==> src/rtl/load_store_unit.sv <==
// Memory-stage load/store unit: word-aligned requests with byte enables, lane-replicated
// store data and right-justified load data. Optional misalignment trap: PHILV_MISALIGN_TRAP_EN.
module load_store_unit #(
  parameter int N            = 32,
  parameter int TIMEOUT      = 255,
  parameter int OPCODE_WIDTH = 7,
  parameter int FUNCT3_WIDTH = 3,
  parameter logic [OPCODE_WIDTH-1:0] OPCODE_LOAD  = 7'b0000011,
  parameter logic [OPCODE_WIDTH-1:0] OPCODE_STORE = 7'b0100011
) (
  input  logic                    clk,
  input  logic                    rst,
  input  logic                    start,
  input  logic [OPCODE_WIDTH-1:0] opcode,
  input  logic [FUNCT3_WIDTH-1:0] funct3,
  input  logic [N-1:0]            addr,
  input  logic [N-1:0]            wdata,
  output logic                    stall,
  output logic                    done,
  output logic                    err,
  output logic [N-1:0]            rdata_out,
  output logic                    mem_req,
  output logic                    mem_we,
  output logic [N-1:0]            mem_addr,
  output logic [3:0]              mem_be,
  output logic [N-1:0]            mem_wdata,
  input  logic                    mem_gnt,
  input  logic                    mem_rvalid,
  input  logic [N-1:0]            mem_rdata
);

  localparam int CNT_W = $clog2(TIMEOUT + 1);

  typedef enum logic [1:0] {IDLE, REQ, WAIT, DONE} state_t;

  state_t           state_q, state_d;
  logic [CNT_W-1:0] cnt_q;
  logic [1:0]       size_q;
  logic [1:0]       off_q;
  logic             err_q;
  logic             abort;
  logic             mem_op;
  logic             is_store;
  logic             misaligned;
  logic             timeout_hit;
  logic [3:0]       be_calc;
  logic [N-1:0]     wdata_calc;
  logic [N-1:0]     load_shift;
  logic             unused_funct3;

  // The sign bit of funct3 belongs to the extension stage downstream.
  assign unused_funct3 = ^funct3[FUNCT3_WIDTH-1:2];

  assign is_store    = (opcode == OPCODE_STORE);
  assign mem_op      = start && ((opcode == OPCODE_LOAD) || is_store);
  assign timeout_hit = (cnt_q == CNT_W'(TIMEOUT - 1));

`ifdef PHILV_MISALIGN_TRAP_EN
  assign misaligned = ((funct3[1:0] == 2'b01) && addr[0]) ||
                      (funct3[1] && (addr[1:0] != 2'b00));
`else
  assign misaligned = 1'b0;
`endif

  always_comb begin
    be_calc    = 4'b1111;
    wdata_calc = wdata;
    case (funct3[1:0])
      2'b00: begin
        be_calc    = 4'b0001 << addr[1:0];
        wdata_calc = {4{wdata[7:0]}};
      end
      2'b01: begin
        be_calc    = 4'b0011 << {addr[1], 1'b0};
        wdata_calc = {2{wdata[15:0]}};
      end
      default: ;
    endcase
  end

  // Logical right shift only; sign/zero extension happens in the next stage.
  always_comb begin
    load_shift = mem_rdata;
    case (size_q)
      2'b00:   load_shift = mem_rdata >> {off_q, 3'b000};
      2'b01:   load_shift = mem_rdata >> {off_q[1], 4'b0000};
      default: ;
    endcase
  end

  always_ff @(posedge clk or posedge rst) begin
    if (rst) state_q <= IDLE;
    else     state_q <= state_d;
  end

  always_comb begin
    state_d = state_q;
    abort   = 1'b0;
    stall   = 1'b0;
    mem_req = 1'b0;
    done    = 1'b0;
    case (state_q)
      IDLE: begin
        if (mem_op) begin
          stall   = 1'b1;
          state_d = misaligned ? DONE : REQ;
        end
      end
      REQ: begin
        stall   = 1'b1;
        mem_req = 1'b1;
        if (mem_gnt) begin
          state_d = mem_we ? DONE : WAIT;
        end else if (timeout_hit) begin
          state_d = DONE;
          abort   = 1'b1;
        end
      end
      WAIT: begin
        stall = 1'b1;
        if (mem_rvalid) begin
          state_d = DONE;
        end else if (timeout_hit) begin
          state_d = DONE;
          abort   = 1'b1;
        end
      end
      DONE: begin
        done    = 1'b1;
        state_d = IDLE;
      end
      default: state_d = IDLE;
    endcase
  end

  assign err = (state_q == DONE) && err_q;

  // Entry to REQ is only from IDLE, so clearing in IDLE restarts the count per access.
  always_ff @(posedge clk or posedge rst) begin
    if (rst) begin
      cnt_q <= '0;
    end else if (state_q == IDLE) begin
      cnt_q <= '0;
    end else if ((state_q == REQ) || (state_q == WAIT)) begin
      cnt_q <= cnt_q + 1'b1;
    end
  end

  always_ff @(posedge clk or posedge rst) begin
    if (rst) begin
      mem_addr  <= '0;
      mem_be    <= '0;
      mem_wdata <= '0;
      mem_we    <= 1'b0;
      size_q    <= '0;
      off_q     <= '0;
      err_q     <= 1'b0;
      rdata_out <= '0;
    end else begin
      if ((state_q == IDLE) && mem_op) begin
        mem_addr  <= {addr[N-1:2], 2'b00};
        mem_be    <= be_calc;
        mem_wdata <= wdata_calc;
        mem_we    <= is_store;
        size_q    <= funct3[1:0];
        off_q     <= addr[1:0];
        err_q     <= misaligned;
      end
      if (abort) begin
        err_q     <= 1'b1;
        rdata_out <= '0;
      end else if ((state_q == WAIT) && mem_rvalid) begin
        rdata_out <= load_shift;
      end
    end
  end

endmodule

==> config.mk <==
export PLATFORM = ihp-sg13g2
export DESIGN_NAME = load_store_unit
export DESIGN_NICKNAME = d
export VERILOG_FILES = /design/src/rtl/load_store_unit.sv
export SDC_FILE = /design/constraint.sdc
export NUM_CORES = 1
export LEC_CHECK = 0
export BUFFER_PORTS_ARGS = -buffer_cell sg13g2_buf_1
export CAP_MARGIN = 30
export CORE_MARGIN = 20
export CORE_UTILIZATION = 55
export DETAILED_ROUTE_END_ITERATION = 12
export GPL_ROUTABILITY_DRIVEN = 0
export PLACE_DENSITY = 0.87
export SKIP_CTS_REPAIR_TIMING = 1
export SYNTH_ARGS = -nofsm -noshare
export SYNTH_HDL_FRONTEND = slang
export SYNTH_SLANG_ARGS = --single-unit
==> constraint.sdc <==
create_clock -name clk -period 5.34 [get_ports clk]
set_input_delay 1.602 -clock clk [delete_from_list [all_inputs] [get_ports clk]]
set_output_delay 1.602 -clock clk [all_outputs]
set_load 0.03 [all_outputs]
==> ihp-sg13g2_excerpts/config.mk <==
# Some lines of ihp-sg13g2/config.mk
# The design's config.mk overrides what is set with ?=.
export DONT_USE_CELLS += \
sg13g2_lgcp_1 \
sg13g2_sighold \
sg13g2_slgcp_1 \
sg13g2_dfrbp_2
export MIN_ROUTING_LAYER    ?= Metal2
export MAX_ROUTING_LAYER    ?= Metal5
==> ihp-sg13g2_excerpts/tech.lef <==
# Some lines of ihp-sg13g2/lef/sg13g2_tech.lef
LAYER Metal2
  TYPE ROUTING ;
  DIRECTION VERTICAL ;
  PITCH 0.48 ;
  WIDTH 0.20 ;
END Metal2
LAYER Metal3
  TYPE ROUTING ;
  DIRECTION HORIZONTAL ;
  PITCH 0.42 ;
  WIDTH 0.20 ;
END Metal3
LAYER Metal4
  TYPE ROUTING ;
  DIRECTION VERTICAL ;
  PITCH 0.48 ;
  WIDTH 0.20 ;
END Metal4
LAYER Metal5
  TYPE ROUTING ;
  DIRECTION HORIZONTAL ;
  PITCH 0.42 ;
  WIDTH 0.20 ;
END Metal5
# Some lines of ihp-sg13g2/lef/sg13g2_stdcell.lef
SITE CoreSite
  CLASS CORE ;
  SIZE 0.48 BY 3.78 ;
END CoreSite
==> ihp-sg13g2_excerpts/setRC.tcl <==
# Some lines of ihp-sg13g2/setRC.tcl
# kohm/um and pF/um, for estimates until the routed wires are extracted.
set_layer_rc -layer Metal2 -resistance 2.53519E-03 -capacitance 1.69121E-04
set_layer_rc -layer Metal3 -resistance 1.54329E-03 -capacitance 1.82832E-04
set_layer_rc -layer Metal4 -resistance 6.31424E-04 -capacitance 1.66454E-04
set_layer_rc -layer Metal5 -resistance 6.84051E-04 -capacitance 8.57431E-05
set_wire_rc -signal -resistance 2.07259E-03 -capacitance 1.73072E-04
set_wire_rc -clock -resistance 2.48603E-03 -capacitance 1.44812E-04
==> ihp-sg13g2_excerpts/cells.lib <==
/* Parts of the Liberty data used for synthesis and timing (excerpt, values as in the source). It
   holds, for a selection of cell families, the type with the most total area after synthesis of run
   1. It also covers part of the worst setup path after synthesis of run 1. Delay tables are given
   for some arcs of that path, cut to the rows and columns near its slews and loads. Everything else
   is left out. */
/* ihp-sg13g2/lib/sg13g2_stdcell_typ_1p20V_25C.lib */
library (sg13g2_stdcell_typ_1p20V_25C) {
  delay_model : table_lookup;
  capacitive_load_unit (1,pf);
  leakage_power_unit : "1pW";
  time_unit : "1ns";
  voltage_unit : "1V";
  nom_temperature : 25;
  nom_voltage : 1.2;
  operating_conditions (sg13g2_stdcell_typ_1p20V_25C) {
    process : 1;
    temperature : 25;
    voltage : 1.2;
  }
  lu_table_template (TIMING_DELAY_7x7ds1) {
    variable_1 : input_net_transition;
    variable_2 : total_output_net_capacitance;
  }
  cell (sg13g2_a21oi_1) {
    area : 9.072;
    pin (Y) {
      direction : "output";
      function : "!((A1*A2)+B1)";
      timing () {
        related_pin : "A2";
        timing_sense : negative_unate;
        timing_type : combinational;
        cell_rise (TIMING_DELAY_7x7ds1) {
          index_1 ("0.174, 0.3294");
          index_2 ("0.001, 0.0234, 0.039, 0.0648");
          values ( \
            "0.100136, 0.247476, 0.338835, 0.488364", \
            "0.12236, 0.296557, 0.393826, 0.546295" \
          );
        }
      }
    }
    pin (A1) {
      direction : "input";
      capacitance : 0.00301392;
      rise_capacitance : 0.00298592;
      fall_capacitance : 0.00304192;
    }
    pin (A2) {
      direction : "input";
      capacitance : 0.00304949;
      rise_capacitance : 0.00309582;
      fall_capacitance : 0.00300316;
    }
    pin (B1) {
      direction : "input";
      capacitance : 0.00287829;
      rise_capacitance : 0.0029488;
      fall_capacitance : 0.00280779;
    }
  }
  cell (sg13g2_dfrbpq_1) {
    area : 48.9888;
    cell_leakage_power : 510.516;
    pin (Q) {
      direction : "output";
      function : "IQ";
    }
    pin (CLK) {
      direction : "input";
      capacitance : 0.00276968;
      rise_capacitance : 0.00296935;
      fall_capacitance : 0.00253673;
    }
    pin (D) {
      direction : "input";
      capacitance : 0.00141962;
      rise_capacitance : 0.00140953;
      fall_capacitance : 0.00142972;
    }
    pin (RESET_B) {
      direction : "input";
      capacitance : 0.00508666;
      rise_capacitance : 0.00509659;
      fall_capacitance : 0.00507838;
    }
    ff (IQ,IQN) {
      clear : "RESET_B'";
      clocked_on : "CLK";
      next_state : "D";
    }
  }
  cell (sg13g2_mux2_1) {
    area : 18.144;
    cell_leakage_power : 246.339;
    pin (X) {
      direction : "output";
      function : "(!S*A0)+(S*A1)";
    }
    pin (A0) {
      direction : "input";
      capacitance : 0.00278055;
      rise_capacitance : 0.00282301;
      fall_capacitance : 0.00273808;
    }
    pin (A1) {
      direction : "input";
      capacitance : 0.00288461;
      rise_capacitance : 0.0029269;
      fall_capacitance : 0.00284232;
    }
    pin (S) {
      direction : "input";
      capacitance : 0.00505031;
      rise_capacitance : 0.00509659;
      fall_capacitance : 0.00500403;
    }
  }
  cell (sg13g2_nand4_1) {
    area : 10.8864;
    pin (Y) {
      direction : "output";
      function : "!(A*B*C*D)";
      timing () {
        related_pin : "C";
        timing_sense : negative_unate;
        timing_type : combinational;
        cell_fall (TIMING_DELAY_7x7ds1) {
          index_1 ("0.0186, 0.0966, 0.174");
          index_2 ("0.001, 0.0234");
          values ( \
            "0.0791897, 0.257114", \
            "0.10484, 0.287102", \
            "0.122763, 0.31317" \
          );
        }
      }
    }
    pin (A) {
      direction : "input";
      capacitance : 0.00287103;
      rise_capacitance : 0.00290247;
      fall_capacitance : 0.00283958;
    }
    pin (B) {
      direction : "input";
      capacitance : 0.00301034;
      rise_capacitance : 0.00310698;
      fall_capacitance : 0.00291369;
    }
    pin (C) {
      direction : "input";
      capacitance : 0.00302907;
      rise_capacitance : 0.00313842;
      fall_capacitance : 0.00291972;
    }
    pin (D) {
      direction : "input";
      capacitance : 0.00299934;
      rise_capacitance : 0.00312127;
      fall_capacitance : 0.00287742;
    }
  }
  cell (sg13g2_nor2b_1) {
    area : 9.072;
    pin (Y) {
      direction : "output";
      function : "!(A+!B_N)";
      timing () {
        related_pin : "B_N";
        timing_sense : positive_unate;
        timing_type : combinational;
        cell_rise (TIMING_DELAY_7x7ds1) {
          index_1 ("0.0186, 0.0966");
          index_2 ("0.001, 0.0234, 0.039");
          values ( \
            "0.0718906, 0.203199, 0.292994", \
            "0.105429, 0.236985, 0.327056" \
          );
        }
      }
    }
    pin (A) {
      direction : "input";
      capacitance : 0.00292348;
      rise_capacitance : 0.00299738;
      fall_capacitance : 0.00284958;
    }
    pin (B_N) {
      direction : "input";
      capacitance : 0.00226593;
      rise_capacitance : 0.00229613;
      fall_capacitance : 0.00223574;
    }
  }
  cell (sg13g2_o21ai_1) {
    area : 9.072;
    cell_leakage_power : 126.64;
    pin (Y) {
      direction : "output";
      function : "!((A1+A2)*B1)";
    }
    pin (A1) {
      direction : "input";
      capacitance : 0.00337155;
      rise_capacitance : 0.00346418;
      fall_capacitance : 0.00327892;
    }
    pin (A2) {
      direction : "input";
      capacitance : 0.0033406;
      rise_capacitance : 0.00352754;
      fall_capacitance : 0.00315366;
    }
    pin (B1) {
      direction : "input";
      capacitance : 0.00320963;
      rise_capacitance : 0.00329962;
      fall_capacitance : 0.00311964;
    }
  }
}
# ---- The excerpt's cells in the synthesized netlist of run 1
# lib_cell n total_area_um2
set synth_cell_usage {}
lappend synth_cell_usage {dfrbpq_1 114 5584.7}
lappend synth_cell_usage {mux2_1 42 762.0}
lappend synth_cell_usage {o21ai_1 63 571.5}
lappend synth_cell_usage {a21oi_1 54 489.9}
lappend synth_cell_usage {nor2b_1 22 199.6}
lappend synth_cell_usage {nand4_1 2 21.8}
lappend synth_cell_usage {{other types (22)} 291 2634.8}
lappend synth_cell_usage {total 588 10264.4}

# ---- Slew, load and delay along the worst setup path after synthesis of run 1
# Ideal clock, no wire load.
dict set report synth_path_start {
  path_type {input to output}
  port_arrival_ns 1.6020
}
# lib_cell pins edge_in_out input_transition_ns load_pF arc_delay_ns
set synth_path_arcs {}
lappend synth_path_arcs {nor2b_1 B_N->Y rise->rise 0.0000 0.0031 0.0764}
lappend synth_path_arcs {nand4_1 C->Y rise->fall 0.0449 0.0136 0.1883}
lappend synth_path_arcs {a21oi_1 A2->Y fall->rise 0.1827 0.0300 0.2890}
dict set report synth_capture {
  arrival_ns 2.1558
  required_time_ns 3.7380
  setup_slack_ns 1.5822
}

==> results.py, run 1 <==
metrics = {
    "timing": {
        "period_needed_ps": 3960,
        "worst_pin_slew_ps": 474,
        "timing.final.crit_share_pct": 74.2,
        "slew_headroom_pct": 81.1,
        "rsz0062_at_grt": "false",
        "hold_viol_final": 0,
        "worst_slack_ps": 1380,
        "finClkSkew_ps": 10.0,
        "setup_tns_ps": 0,
        "fmax_mhz": 253,
        "setup_viol": 0,
        "holdWs_ps": 283,
        "maxSlewViolCount": 0,
        "drv_fanout": 1,
    },
    "finish": {
        "final_common_cell": "buf_1",
        "final_util_pct": 70.6,
        "fillCellCount": 821,
        "stdcell_area_um2": 12700,
        "area_growth_pct": 24.1,
        "fin_nets": 984,
        "finalNonFillerCells": 885,
        "most-common-layout-cells": "buf_1 (278), dfrbpq_1 (114), nand2_1 (78), o21ai_1 (63), a21oi_1 (54)",
        "num_antenna_cells": 0,
        "layout-drive-gt1-share_pct": 5.76,
    },
    "detailed_routing": {
        "avgRoutedWirePerCell_um": 28.5,
        "ant_nets": 0,
        "dr.first_iter.drc_count": 353,
        "drc": 0,
        "dr_total_vias": 5344,
        "drt-metal2-wl_mm": 12.0,
        "post_drt_via_cell_ratio": 6.04,
        "wl_metal3_mm": 12.2,
        "route.metal4.wl_um": 964,
        "routed_wl_mm": 25.2,
        "drt_pass1_iterations": 4,
    },
    "placement": {
        "place_ws_ps": 1350,
        "placed_cell_area_um2": 11800,
        "hpwl_mm": 20.2,
        "place_inst": 822,
        "portBuffers": 212,
    },
    "setup_path": {
        "reg2reg_from": "state_q[0]",
        "cp_num_buf_inv": 2,
        "cp_cell_sequence": "buf_1, nor2b_1, nand4_1, a21oi_1, buf_1",
        "critPathMaxStageDelay_ps": 300,
        "cp_top_family": "simple AND/OR/NAND/NOR gates",
        "path_common_cell": "buf_1",
        "crit_required_ps": 3740,
        "critPathSlowestCell": "nand4_1",
        "critPathMaxFanout": 4,
        "crit_start": "opcode[0]",
        "cp-end-kind": "output pin",
        "start_kind": "input pin",
        "worstPathArrival_ps": 2360,
        "worstSetupPathType": "input pin to output pin",
    },
    "clock_network": {
        "cts_root_buf": "buf_4",
        "cts.sinks": 114,
        "cts_buffer_depth": 3,
        "clkTransAtPathRegs_ps": 30,
        "worstSkewPairLatency_ps": 420,
        "cts_tree": "built",
        "cts-buffers-inserted": 49,
        "h-tree-depth": 5,
    },
    "grt": {
        "grt_pass1_wl_mm": 38.2,
        "grt_max_degree": 17,
        "antenna_found_initial": 0,
        "grt_overflow": 0,
        "first_global_vias": 5476,
        "grt_util_all_layers_pct": 10.8,
    },
    "floorplan": {
        "ioPinCount": 216,
        "die_w_um": 177,
        "die-area_um2": 31200,
        "fp.coreArea_um2": 18000,
        "taps": 0,
        "core.rowCount": 35,
        "die_height_um": 177,
        "start_util_pct": 56.9,
    },
    "power_and_ir_drop": {
        "power_density_nw_per_um2": 230,
        "vdd_ir_drop_max_uv": 2570,
        "total_power_mw": 2.93,
        "p_leak_nw": 411,
    },
    "min_path": {
        "min_path_type": "flip-flop to flip-flop",
        "min_from": "mem_wdata[26]",
    },
    "synth": {
        "yosysWarnings": 1,
        "synth_seq_cells": 114,
        "yosysSeqAreaShare_pct": 54.4,
        "synth_cell_types": 28,
        "syn_area_um2": 10300,
        "avgSynthCellArea_um2": 17.5,
        "syn_inst": 588,
        "synth_ff_type": "dfrbpq_1",
    },
    "status": {
        "violations": "fanout limit",
        "status": "complete, but fails checks",
    },
    "run": {
        "max_cap_violations": 0,
    },
}
-- layout make-up --
cell class / count / area (um^2) / area share (%)
multi-input combinational: 393 / 4000 / 31.4
tie: 2 / 14.5 / 0.114
clock inverter: 14 / 76.2 / 0.598
sequential: 114 / 5580 / 43.8
timing repair buffer: 278 / 2020 / 15.8
clock buffer: 49 / 856 / 6.72
inverter: 35 / 191 / 1.50
-- power breakdown --
part           internal, mW  total [mW]  switching (mW)
sequential             1.45        1.53          0.0808
combinational         0.219       0.683           0.464
clock                 0.451       0.716           0.264
total                  2.12        2.93           0.810
-- logic make-up (layout without fill, tap and decap cells) --
| logic type | Yosys count | count (layout) | synth area share (%) |
|---|---|---|---|
| AOI/OAI and AO/OA | 183 | 183 | 18.0 |
| and+or+nand+nor | 168 | 168 | 13.5 |
| DFF | 114 | 114 | 54.4 |
| buffers and inverters | 80 | 376 | 6.58 |
| muxes | 42 | 42 | 7.42 |
| other | 1 | 2 | 0.0707 |
-- state kept, by name (all words and copies together), names as in the netlist --
name,count
rdata_out,32
off_q,2
mem_we,1
state_q,2
mem_wdata,32
err_q,1
size_q,2
cnt_q,8
mem_be,4
mem_addr,30
-- synth_stat cells, types with 12 or more instances --
| library cell | count | area share (%) |
|---|---|---|
| mux2_1 | 42 | 7.4 |
| nor2_1 | 20 | 1.4 |
| a221oi_1 | 12 | 1.7 |
| a22oi_1 | 39 | 4.1 |
| nand2b_1 | 16 | 1.4 |
| inv_1 | 35 | 1.9 |
| a21o_1 | 15 | 1.9 |
| a21oi_1 | 54 | 4.8 |
| nor2b_1 | 22 | 1.9 |
| and2_1 | 16 | 1.4 |
| buf_2 | 13 | 1.1 |
| nand2_1 | 78 | 5.5 |
| dfrbpq_1 | 114 | 54 |
| buf_1 | 19 | 1.3 |
| o21ai_1 | 63 | 5.6 |
-- metal layers --
| metal | vias up | track usage (%) | part of all wire [%] |
|---|---|---|---|
| Metal1 | 2709 | - | - |
| Metal4 | 2 | 0.0586 | 3.8 |
| Metal5 | - | 0 | 0.024 |
| Metal2 | 2445 | 26.0 | 48 |
| Metal3 | 188 | 17.9 | 49 |
-- path summary, 6_finish.rpt --
| path | slack (ps) | cells past startpoint | endpoint |
|---|---|---|---|
| worst min-delay path | 280 | 2 | mem_wdata[26] |
| min in group asynchronous | 1460 | 2 | mem_wdata[19] |
| worst min register to register | 280 | 2 | mem_wdata[26] |
| worst max register to register | 3520 | 7 | mem_wdata[13] |
| max in group asynchronous | 2700 | 7 | mem_addr[6] |
| worst max-delay path | 1380 | 5 | stall |
-- tightest hold or removal path: stages (launching register included) --
cell      delay, ps
dfrbpq_1        180
nand2_1          40
o21ai_1          40
Note: power is estimated with default switching activity, not from simulation.
==> inputs of run 2 (changes only) <==
Settings changed: CORE_UTILIZATION 55 to 51, PLACE_DENSITY 0.87 to 0.82.
Clock period 5.34 ns to 3.81 ns, I/O delays scaled along.
==> run 2 against run 1 <==
  * The flow still finishes with violations (fanout limit)
  * Clock-buffer cell count did not move
  * Clock skew fell by 1.5 ps
  * Critical path depth rose by 1
  * Register-to-register slack got worse by 1400 ps
  * Via count rose by 1.8%
  * Combinational power rose by 40%
  * Largest power group unchanged
==> results.py, run 2 (synthesis gave the netlist of run 1 again) <==
metrics = {
    "detailed_routing": {
        "post_drt_via_cell_ratio": 6.12,
        "avgRoutedWirePerCell_um": 29.4,
        "drt_pass1_iterations": 4,
        "dr.first_iter.drc_count": 365,
        "ant_nets": 0,
        "drc": 0,
        "dr_total_vias": 5438,
        "routed_wl_mm": 26.1,
    },
    "floorplan": {
        "die_w_um": 182,
        "taps": 0,
        "fp.coreArea_um2": 19300,
        "start_util_pct": 53.3,
        "core.rowCount": 36,
        "die-area_um2": 33100,
        "ioPinCount": 216,
        "die_height_um": 182,
    },
    "grt": {
        "first_global_vias": 5584,
        "grt_overflow": 0,
        "grt_pass1_wl_mm": 39.0,
        "grt_max_degree": 17,
        "antenna_found_initial": 0,
        "grt_util_all_layers_pct": 10.4,
    },
    "placement": {
        "hpwl_mm": 20.5,
        "placed_cell_area_um2": 11800,
        "portBuffers": 212,
        "place_inst": 826,
    },
    "clock_network": {
        "cts-buffers-inserted": 49,
        "cts_buffer_depth": 3,
        "cts.sinks": 114,
        "clkTransAtPathRegs_ps": 20,
        "cts_tree": "built",
        "h-tree-depth": 5,
        "cts_root_buf": "buf_8",
        "worstSkewPairLatency_ps": 360,
    },
    "status": {
        "status": "complete, but fails checks",
        "violations": "fanout limit",
    },
    "timing": {
        "setup_tns_ps": 0,
        "rsz0062_at_grt": "false",
        "maxSlewViolCount": 0,
        "worst_pin_slew_ps": 413,
        "timing.final.crit_share_pct": 79.4,
        "slew_headroom_pct": 83.5,
        "setup_viol": 0,
        "finClkSkew_ps": 8.53,
        "period_needed_ps": 3030,
        "fmax_mhz": 330,
        "drv_fanout": 1,
        "hold_viol_final": 0,
    },
    "power_and_ir_drop": {
        "power_switching_mw": 1.24,
        "power_frac_comb_pct": 19.8,
        "vdd_ir_drop_max_uv": 4550,
        "sequentialPowerShare_pct": 44.4,
        "p_int_mw": 3.59,
        "swShare_pct": 25.7,
        "p_leak_nw": 467,
        "clkPwrFrac_pct": 35.8,
        "power_density_nw_per_um2": 360,
    },
    "setup_path": {
        "worst_r2r_endpoint": "mem_wdata[8]",
        "rrSetupSlack_ps": 2160,
        "start_kind": "input pin",
        "critPathMaxFanout": 4,
        "worstSetupPathType": "input pin to output pin",
        "reg2reg_from": "state_q[0]",
        "crit_required_ps": 2670,
        "cp-end-kind": "output pin",
        "worstPathArrival_ps": 1880,
        "reg2reg_depth": 7,
    },
    "finish": {
        "fin_nets": 988,
        "stdcell_area_um2": 13400,
        "layout-drive-gt1-share_pct": 5.74,
        "area_growth_pct": 30.7,
        "num_antenna_cells": 0,
        "regArea_um2": 5580,
        "finalNonFillerCells": 889,
        "most-common-layout-cells": "buf_1 (282), dfrbpq_1 (114), nand2_1 (78), o21ai_1 (63), a21oi_1 (54)",
        "reg_top3": "mem_wdata (32), rdata_out (32), mem_addr (30)",
        "fillCellCount": 896,
        "final_common_cell": "buf_1",
        "multi_input_comb_area_um2": 4000,
    },
    "min_path": {
        "min_from": "mem_wdata[24]",
        "min_to": "mem_wdata[24]",
        "min_path_type": "flip-flop to flip-flop",
        "hold_depth": 2,
    },
    "run": {
        "max_cap_violations": 0,
    },
}
[run 2: cell types whose count changed in the layout (fill, tap and decap cells not counted), sizes merged]
cell / change
buf: +4
[run 2: critical path, cell delays in order]
cell     delay [ps]
buf_1            50
nor2b_1         100
nand4_1         180
buf_1           150
a21oi_1          90
buf_1           170
[run 2: how the worst max path moves through the flow]
stage	to	cells past startpoint	slack (ps)	from
6_report	stall	6	780	opcode[0]
5_1_grt	stall	6	730	opcode[0]
4_1_cts	stall	6	780	opcode[0]
3_5_place_dp	stall	6	790	opcode[0]
3_3_place_gp	stall	6	810	opcode[0]
2_1_floorplan	cnt_q[0]	1	500	rst
[run 2: power by group through the flow]
| stage | Clock, mW | Sequential (mW) | Combinational (mW) |
|---|---|---|---|
| finish | 1.73 | 2.15 | 0.957 |
| floorplan | 0 | 2.38 | 0.406 |
| global route | 1.81 | 2.18 | 1.04 |
| detailed placement | 0 | 2.16 | 0.955 |
| global placement | 0 | 2.15 | 0.926 |
| CTS | 1.74 | 2.15 | 0.962 |
[run 2: area by class of cell]
cell class	instances	area share (%)
multi-input cells	393	29.8
clock inverters	14	0.568
tie cells	2	0.108
repair buffers	282	15.3
inverters	35	1.42
clock buffers	49	11.2
flip-flops and latches	114	41.6
[run 2: routing by layer]
layer,GRT usage [%],up-vias,wire [um]
Metal1,-,2725,-
Metal2,24.7,2525,12500
Metal3,17.5,183,12600
Metal4,0.270,5,914
Metal5,0,-,55
[run 2: through the flow]
stage	setup WS [ps]	power (mW)	hold slack, ps	utilization [%]
finish	783	4.84	278	69.6
global route	734	5.02	299	69.6
CTS	783	4.86	282	69.6
detailed placement	787	3.11	275	61.4
global placement	812	3.08	270	61.4
floorplan	504	2.79	284	-
==> inputs of run 3 (changes only) <==
Settings changed: ABC_AREA set to 1, CORE_UTILIZATION 51 to 47, PLACE_DENSITY 0.82 to 0.79.
Clock period 3.81 ns to 2.6 ns, I/O delays scaled along.
==> run 3 against run 2 <==
  * The flow still finishes with violations (fanout limit)
  * Setup slack worse by 410 ps
  * Routed wire length decreased by 6.1%
  * Design area is 1.7% higher
  * Utilization down 6.0 points
  * Clock-buffer cell count unchanged
  * Global-route usage is 1.2 points lower
  * Clock power grew 47%
  * Critical path depth up 1
  * Critical endpoint unchanged
  * Highest routed layer unchanged
==> results.py, run 3 <==
metrics = {
    "grt": {
        "grt_max_degree": 17,
        "antenna_found_initial": 0,
        "first_global_vias": 5644,
        "grt_pass1_wl_mm": 38.0,
        "grt_util_all_layers_pct": 9.21,
        "grt_overflow": 0,
    },
    "power_and_ir_drop": {
        "p_leak_nw": 577,
        "vdd_ir_drop_max_uv": 6530,
        "power_density_nw_per_um2": 516,
    },
    "timing": {
        "slew_headroom_pct": 84.2,
        "timing.final.crit_share_pct": 85.8,
        "rsz0062_at_grt": "false",
        "drv_fanout": 1,
        "setup_viol": 0,
        "hold_viol_final": 0,
        "fmax_mhz": 448,
        "maxSlewViolCount": 0,
        "holdWs_ps": 283,
        "finClkSkew_ps": 5.17,
        "setup_tns_ps": 0,
        "worst_pin_slew_ps": 395,
        "period_needed_ps": 2230,
    },
    "finish": {
        "layout-drive-gt1-share_pct": 7.56,
        "most-common-layout-cells": "buf_1 (278), nand2_1 (208), inv_1 (127), dfrbpq_1 (114), o21ai_1 (98)",
        "num_antenna_cells": 0,
        "fillCellCount": 1109,
        "area_growth_pct": 29.4,
        "final_common_cell": "buf_1",
        "fin_nets": 1131,
        "reg_top3": "mem_wdata (32), rdata_out (32), mem_addr (30)",
        "regArea_um2": 5580,
        "stdcell_area_um2": 13600,
        "multi_input_comb_area_um2": 3750,
    },
    "floorplan": {
        "fp.coreArea_um2": 21400,
        "core.rowCount": 38,
        "ioPinCount": 216,
        "die_height_um": 190,
        "start_util_pct": 49.2,
        "taps": 0,
        "die_w_um": 190,
        "die-area_um2": 36000,
    },
    "clock_network": {
        "cts_root_buf": "buf_8",
        "worstSkewPairLatency_ps": 360,
        "h-tree-depth": 5,
        "cts-buffers-inserted": 49,
        "cts_tree": "built",
        "cts_buffer_depth": 3,
        "clkTransAtPathRegs_ps": 20,
        "cts.sinks": 114,
    },
    "placement": {
        "placed_cell_area_um2": 12100,
        "portBuffers": 212,
        "hpwl_mm": 19.8,
    },
    "detailed_routing": {
        "routed_wl_mm": 24.5,
        "drt-metal2-wl_mm": 12.2,
        "route.metal4.wl_um": 535,
        "ant_nets": 0,
        "drc": 0,
        "avgRoutedWirePerCell_um": 23.7,
        "drt_pass1_iterations": 5,
        "top_layer": "Metal5",
        "post_drt_via_cell_ratio": 5.29,
        "wl_metal3_mm": 11.8,
        "dr.first_iter.drc_count": 272,
        "dr_total_vias": 5457,
    },
    "synth": {
        "synth_top_area_cell": "dfrbpq_1",
        "synthDominantCellAreaShare_pct": 52.9,
        "synth_ff_type": "dfrbpq_1",
        "synth_seq_cells": 114,
        "avgSynthCellArea_um2": 14.5,
        "syn_inst": 726,
        "netlist_top_cells_area": "dfrbpq_1 (53%), nand2_1 (14%), o21ai_1 (8.4%)",
        "yosysMostFrequentCell": "nand2_1",
        "synth_cell_types": 25,
        "yosysWarnings": 1,
        "synthTopCellsByCount": "nand2_1 (208), dfrbpq_1 (114), inv_1 (114)",
        "yosysSeqAreaShare_pct": 52.9,
        "syn_area_um2": 10600,
    },
    "setup_path": {
        "worstPathArrival_ps": 1450,
        "start_kind": "input pin",
        "critPathMaxFanout": 6,
        "worstSetupPathType": "input pin to output pin",
        "crit_required_ps": 1820,
        "cp-end-kind": "output pin",
    },
    "status": {
        "violations": "fanout limit",
        "status": "complete, but fails checks",
    },
    "run": {
        "max_cap_violations": 0,
    },
    "min_path": {
        "min_path_type": "flip-flop to flip-flop",
    },
}
==> run 3: report_power, final <==
| part | internal (mW) | switching, mW |
|---|---|---|
| logic | 0.398 | 0.931 |
| registers | 2.99 | 0.169 |
| clock network | 1.83 | 0.716 |
| total | 5.22 | 1.82 |
==> run 3: cell type report <==
type	count	share of cell area, %
clock buffers	49	11.0
repair buffers	280	14.9
tie cells	2	0.106
flip-flops and latches	114	40.9
inverters	119	5.01
multi-input cells	454	27.5
clock inverters	14	0.558
==> run 3: logic make-up (layout without fill, tap and decap cells) <==
kind of cell           after synthesis  count (layout)  share of synthesized area [%]
AO/OA/AOI/OAI                      155             155                           13.5
XOR/XNOR                             1               1                          0.138
buffers and inverters              157             462                           11.5
flip-flops                         114             114                           52.9
other                                1               2                         0.0688
AND/OR/NAND/NOR                    298             298                           21.9
==> run 3: through the flow <==
step,utilization (%),setup WS (ps),power [mW],cells
final,63.7,368,7.04,1032
after detailed placement,56.3,357,4.52,969
after global placement,56.3,357,4.49,969
after global routing,63.7,294,7.34,1032
after floorplan,-,389,4.10,727
after CTS,63.7,354,7.08,1032
==> run 3: critical path, cell delays in order <==
cell     delay, ps
buf_1           50
nand2_1         50
nor3_1          80
and2_1         110
nand2_1        150
nand2_1         60
buf_1          160
==> run 3: path summary, 6_finish.rpt <==
path	from	to	slack (ps)	cells past startpoint
max reg2reg	state_q[1]	mem_wdata[20]	1040	9
min reg2reg	mem_addr[26]	mem_addr[26]	280	2
min in group asynchronous	rst	rdata_out[31]	810	3
max	opcode[0]	stall	370	7
max in group asynchronous	rst	mem_wdata[21]	1350	5
min	mem_addr[26]	mem_addr[26]	280	2
==> run 3: layer usage <==
layer | up-vias | global-route usage, %
Metal4 | 6 | 0.0989
Metal3 | 102 | 15.5
Metal1 | 2956 | -
Metal5 | - | 0
Metal2 | 2393 | 21.9
